$ cat src/rtl/coin_dispenser.sv
// coin_dispenser: ejects a snapshotted set of change coins one at a time,
// largest denomination first, with a fixed pulse/gap cadence per coin.
// Tracks cents dispensed and reports busy/done/aborted.
module coin_dispenser #(
    parameter int PULSE_CYC = 2500000,
    parameter int GAP_CYC   = 2500000
) (
    input  logic       clk,
    input  logic       reset,
    input  logic       start,
    input  logic       abort,
    input  logic [3:0] quarters,
    input  logic [3:0] dimes,
    input  logic [3:0] nickels,
    input  logic [3:0] pennies,
    output logic       eject_q,
    output logic       eject_d,
    output logic       eject_n,
    output logic       eject_p,
    output logic       busy,
    output logic       done,
    output logic       aborted,
    output logic [9:0] dispensed
);

    localparam int TMAX = (PULSE_CYC > GAP_CYC) ? PULSE_CYC : GAP_CYC;
    localparam int TW   = $clog2(TMAX + 1);
    localparam logic [TW-1:0] T_PULSE = TW'(PULSE_CYC);
    localparam logic [TW-1:0] T_GAP   = TW'(GAP_CYC);
    localparam logic [TW-1:0] T_ONE   = TW'(1);

    localparam logic [1:0] SEL_Q = 2'd0;
    localparam logic [1:0] SEL_D = 2'd1;
    localparam logic [1:0] SEL_N = 2'd2;
    localparam logic [1:0] SEL_P = 2'd3;

    typedef enum logic [2:0] {S_IDLE, S_PICK, S_PULSE, S_GAP, S_DONE} state_t;

    state_t        state, state_nx;
    logic [TW-1:0] timer, timer_nx;
    logic [1:0]    sel, sel_nx;
    logic [3:0]    cnt_q, cnt_d, cnt_n, cnt_p;
    logic [3:0]    cq_nx, cd_nx, cn_nx, cp_nx;
    logic [9:0]    disp_nx;
    logic          abrt_nx;

    // Next-state: walk the snapshot counts, one coin per PICK/PULSE/GAP round.
    always_comb begin
        state_nx = state;
        timer_nx = timer;
        sel_nx   = sel;
        cq_nx    = cnt_q;
        cd_nx    = cnt_d;
        cn_nx    = cnt_n;
        cp_nx    = cnt_p;
        disp_nx  = dispensed;
        abrt_nx  = aborted;
        case (state)
            S_IDLE: begin
                // start wins over a simultaneous abort here
                if (start) begin
                    cq_nx    = quarters;
                    cd_nx    = dimes;
                    cn_nx    = nickels;
                    cp_nx    = pennies;
                    disp_nx  = '0;
                    abrt_nx  = 1'b0;
                    state_nx = S_PICK;
                end
            end
            S_PICK: begin
                if (abort) begin
                    state_nx = S_DONE;
                    abrt_nx  = 1'b1;
                end else if (cnt_q != 4'd0) begin
                    sel_nx = SEL_Q; timer_nx = T_PULSE; state_nx = S_PULSE;
                end else if (cnt_d != 4'd0) begin
                    sel_nx = SEL_D; timer_nx = T_PULSE; state_nx = S_PULSE;
                end else if (cnt_n != 4'd0) begin
                    sel_nx = SEL_N; timer_nx = T_PULSE; state_nx = S_PULSE;
                end else if (cnt_p != 4'd0) begin
                    sel_nx = SEL_P; timer_nx = T_PULSE; state_nx = S_PULSE;
                end else begin
                    state_nx = S_DONE;
                end
            end
            S_PULSE: begin
                // A coin that has held its full pulse is counted even if
                // abort lands on that final cycle; a cut-short one is not.
                if (timer == T_ONE) begin
                    case (sel)
                        SEL_Q:   begin cq_nx = cnt_q - 4'd1; disp_nx = dispensed + 10'd25; end
                        SEL_D:   begin cd_nx = cnt_d - 4'd1; disp_nx = dispensed + 10'd10; end
                        SEL_N:   begin cn_nx = cnt_n - 4'd1; disp_nx = dispensed + 10'd5;  end
                        default: begin cp_nx = cnt_p - 4'd1; disp_nx = dispensed + 10'd1;  end
                    endcase
                    timer_nx = T_GAP;
                    state_nx = S_GAP;
                end else begin
                    timer_nx = timer - T_ONE;
                end
                if (abort) begin
                    state_nx = S_DONE;
                    abrt_nx  = 1'b1;
                end
            end
            S_GAP: begin
                if (abort) begin
                    state_nx = S_DONE;
                    abrt_nx  = 1'b1;
                end else if (timer == T_ONE) begin
                    state_nx = S_PICK;
                end else begin
                    timer_nx = timer - T_ONE;
                end
            end
            S_DONE:  state_nx = S_IDLE;
            default: state_nx = S_IDLE;
        endcase
    end

    // State and registered outputs, all derived from the next state.
    always_ff @(posedge clk or negedge reset) begin
        if (!reset) begin
            state     <= S_IDLE;
            timer     <= '0;
            sel       <= SEL_Q;
            cnt_q     <= '0;
            cnt_d     <= '0;
            cnt_n     <= '0;
            cnt_p     <= '0;
            dispensed <= '0;
            aborted   <= 1'b0;
            busy      <= 1'b0;
            done      <= 1'b0;
            eject_q   <= 1'b0;
            eject_d   <= 1'b0;
            eject_n   <= 1'b0;
            eject_p   <= 1'b0;
        end else begin
            state     <= state_nx;
            timer     <= timer_nx;
            sel       <= sel_nx;
            cnt_q     <= cq_nx;
            cnt_d     <= cd_nx;
            cnt_n     <= cn_nx;
            cnt_p     <= cp_nx;
            dispensed <= disp_nx;
            aborted   <= abrt_nx;
            busy      <= (state_nx != S_IDLE);
            done      <= (state_nx == S_DONE);
            eject_q   <= (state_nx == S_PULSE) && (sel_nx == SEL_Q);
            eject_d   <= (state_nx == S_PULSE) && (sel_nx == SEL_D);
            eject_n   <= (state_nx == S_PULSE) && (sel_nx == SEL_N);
            eject_p   <= (state_nx == S_PULSE) && (sel_nx == SEL_P);
        end
    end

endmodule

$ cat config.mk
export PLATFORM = ihp-sg13g2
export DESIGN_NAME = coin_dispenser
export DESIGN_NICKNAME = d
export VERILOG_FILES = /design/src/rtl/coin_dispenser.sv
export SDC_FILE = /design/constraint.sdc
export NUM_CORES = 1
export LEC_CHECK = 0
export BUFFER_PORTS_ARGS = -buffer_cell sg13g2_buf_4
export CORE_MARGIN = 20
export CORE_UTILIZATION = 60
export CTS_CLUSTER_DIAMETER = 50
export CTS_CLUSTER_SIZE = 8
export DETAILED_ROUTE_END_ITERATION = 12
export GPL_ROUTABILITY_DRIVEN = 0
export PLACE_DENSITY = 0.85
export SLEW_MARGIN = 10
export SYNTH_ARGS = -nofsm -noshare
export SYNTH_HDL_FRONTEND = slang
export SYNTH_SLANG_ARGS = --single-unit
$ cat constraint.sdc
create_clock -name clk -period 2.8 [get_ports clk]
set_input_delay 0.28 -clock clk [delete_from_list [all_inputs] [get_ports clk]]
set_output_delay 0.28 -clock clk [all_outputs]
set_load 0.05 [all_outputs]
==> flow_summary.yaml <==
clock_network:
  post_cts.repair.setup_buffers: 0
  clk_pin_slew_worst_paths_ns: 0.03
  clk_latency_ns: 0.33
  cts_buffers: 17
  ctsResizeCount: 0
  clk_path_buf_depth: 2
  clock-root-buffer: "buf_4"
  cts_sinks: 59
  cts_hold_buffers: 0
  cts_max_level: 4
  cts_tree: "built"
global_route:
  grt_overflow: 0
  grt_use_total_pct: 7.89
  antenna_found_initial: 0
  grt_max_degree: 17
  first_global_vias: 2951
  grt_pass1_wl_um: 17600
sta:
  fin_crit_ns: 1.95
  rsz0062_at_grt: "false"
  worst_pin_slew_ns: 0.401
  period_share_pct: 69.8
  fin_worst_skew_ns: 0.00249
  hold_viol: 0
  setup_violations: 0
  finalMaxSlewViolations: 0
  max_freq_mhz: 512
  drv_fanout: 1
  relSlewSlack_pct: 84.0
  setup-tns-final_ns: 0
yosys:
  synth.area.top_cells: "dfrbpq_1, o21ai_1, a21oi_1, nor2_1, nand2_1"
  syn_nets: 414
  syn-mean-instance-area_sq_um: 15.5
  synth.distinct_cells: 36
  synth_top_cell_area_share_pct: 47.4
  postSynthCellCount: 394
  syn_area_sq_um: 6090
  yosysWarnings: 1
  yosys.area.top_type: "dfrbpq_1"
  ys_seq_area_share_pct: 47.4
  ys_ff_latch: 59
placement:
  dp_cells: 435
  dp_hpwl_um: 8270
  port_buffers: 36
drt:
  wirelength_metal2_um: 5590
  route.metal3.wl_um: 4590
  num_vias: 3022
  dr_wl_metal4_um: 615
  wl_um: 10800
  dr.pass1.iters: 4
  drtIter0Drc: 188
  vias_per_cell: 6.61
  wl_per_cell_um: 23.7
  drc: 0
  detail-route-antenna-nets: 0
setup_path:
  cp_max_fo: 8
  reg2reg_depth: 6
  cp.arrival_ns: 2.17
  critPathKind: "flop to flop"
  r2r-start: "timer[7]"
  regToRegEndpoint: "cnt_p[0]"
  crit_path_end_kind: "flop"
  start_kind: "flop"
  reg2reg_slack_ns: 0.85
  required_ns: 3.01
pwr:
  power.leakage_nw: 201
  p_sw_share_pct: 29.4
  vdd_drop_max_v: 0.00595
  seqPwrFrac_pct: 52.1
  powerDensity_nw_per_um2: 446
  power_switching_w: 0.000923
  power_frac_comb_pct: 26.5
  p_int_w: 0.00221
  p_clk_share_pct: 21.4
layout:
  areaGrowthSynthToFinish_pct: 15.2
  layout.nets: 474
  insertedDiodeCount: 0
  fin_cells: 457
  drive_gt1_share_pct: 14.4
floorplan:
  rows: 25
  core_sq_um: 9480
  die-area_sq_um: 19800
  n_tap_cell: 0
  start_util_pct: 64.3
  io_pins: 37
  die_h_um: 141
  die_w_um: 141
run_status:
  status: "finished with violations"
  violations: "max-fanout violations"
worst_hold_path:
  hold_path.startpoint: "nickels[0]"
  hold_path_class: "input pin to flop"
  hold_end: "cnt_n[0]"
  whs_path_depth: 3
job:
  drv_cap: 0
## critical path, cell delays in order, from the launching register on
cell and delay, ns:
dfrbpq_1 0.21, nor4_2 0.22, nand4_1 0.38, or3_1 0.33
o21ai_1 0.38, mux2_1 0.24, nand2b_1 0.07
## cell type report
cell class,instances,area [sq um]
clock buffers,17,392
clock inverters,5,27.2
fillers,415,2460
inverters,19,103
multi-input cells,299,2930
flip-flops and latches,59,2890
repair buffers,58,682
## metal layers
metal / global-route usage (%) / vias up / share of wire [%]
Metal5: 0.0546 / - / 0.31
Metal4: 0.142 / 5 / 5.7
Metal3: 12.1 / 109 / 42
Metal2: 20.3 / 1351 / 52
Metal1: - / 1557 / -
## stage by stage
step                      hold slack, ns  setup slack [ns]  power (W)  area (sq um)  utilization [%]
after detailed placement           0.291             0.855    0.00246          6600             69.6
after global placement             0.284             0.926    0.00242          6600             69.6
final                              0.124             0.847    0.00313          7020             74.1
after floorplan                    0.273              1.33    0.00223          6090                -
after CTS                          0.110             0.846    0.00314          7020             74.1
after global routing              0.0999             0.680    0.00329          7020             74.1
## power groups by stage
stage	Combinational [W]	Clock, W	Sequential [W]
after floorplan	0.000582	0	0.00165
after global placement	0.000789	0	0.00163
after detailed placement	0.000820	0	0.00164
after CTS	0.000827	0.000683	0.00163
after global routing	0.000917	0.000719	0.00166
final	0.000830	0.000670	0.00163
## cells in the final DEF, fill, tap and decap left out, types with 5 or more instances in the layout
cell / instances
nor4_1: 10
nor4_2: 5
dfrbpq_1: 59
a21oi_1: 37
o21ai_1: 48
buf_8: 16
xnor2_1: 10
inv_1: 24
nand4_1: 6
and2_1: 5
nor3_1: 16
nand3b_1: 6
a22oi_1: 7
nand2b_1: 16
buf_1: 22
nor2_1: 43
buf_4: 37
mux2_1: 6
nand3_1: 20
nand2_1: 32
## cell usage after synthesis
| library cell | number |
|---|---|
| and3_1 | 3 |
| and2_1 | 5 |
| nor4_2 | 5 |
| nand3_1 | 20 |
| o21ai_1 | 48 |
| and4_1 | 2 |
| buf_1 | 9 |
| nor2_1 | 43 |
| buf_8 | 1 |
| or2_2 | 2 |
| nand4_1 | 6 |
| nor2_2 | 1 |
| xor2_1 | 3 |
| nand2b_1 | 16 |
| nand2b_2 | 1 |
| a21o_1 | 4 |
| nor3_2 | 2 |
| or4_1 | 1 |
| buf_2 | 3 |
| or2_1 | 4 |
| nand2_1 | 32 |
| inv_1 | 19 |
| or3_2 | 1 |
| dfrbpq_1 | 59 |
| nor2b_1 | 3 |
| a221oi_1 | 3 |
| or3_1 | 1 |
| a21oi_2 | 1 |
| a21oi_1 | 37 |
| mux2_1 | 6 |
| nor3_1 | 16 |
| nand3b_1 | 6 |
| buf_4 | 4 |
| xnor2_1 | 10 |
| a22oi_1 | 7 |
| nor4_1 | 10 |
## how the worst max path moves through the flow
stage               end     start  depth (start not counted)
2_1_floorplan  cnt_n[0]  timer[4]                          9
3_3_place_gp   cnt_n[0]  timer[7]                          6
3_5_place_dp   cnt_p[0]  timer[7]                          6
4_1_cts        cnt_p[0]  timer[7]                          6
5_1_grt        cnt_n[0]  timer[7]                          6
6_report       cnt_p[0]  timer[7]                          6
## logic make-up (layout without fill, tap and decap cells)
kind of cell	Yosys count	in the layout	share of synthesized area, %
flops	59	59	47.4
compound gates	100	100	15.7
xor+xnor	13	13	3.10
simple gates	180	180	27.4
buf+inv	36	99	4.56
mux	6	6	1.79
## registers in the layout, summed over array words and instances, names as in the netlist
register and cells:
state 3, dispensed 10, cnt_n 4, eject_d 1, cnt_p 4, cnt_d 4
eject_p 1, timer 22, sel 2, aborted 1, eject_n 1, cnt_q 4
busy 1, eject_q 1
(Power assumes the default switching activity.)
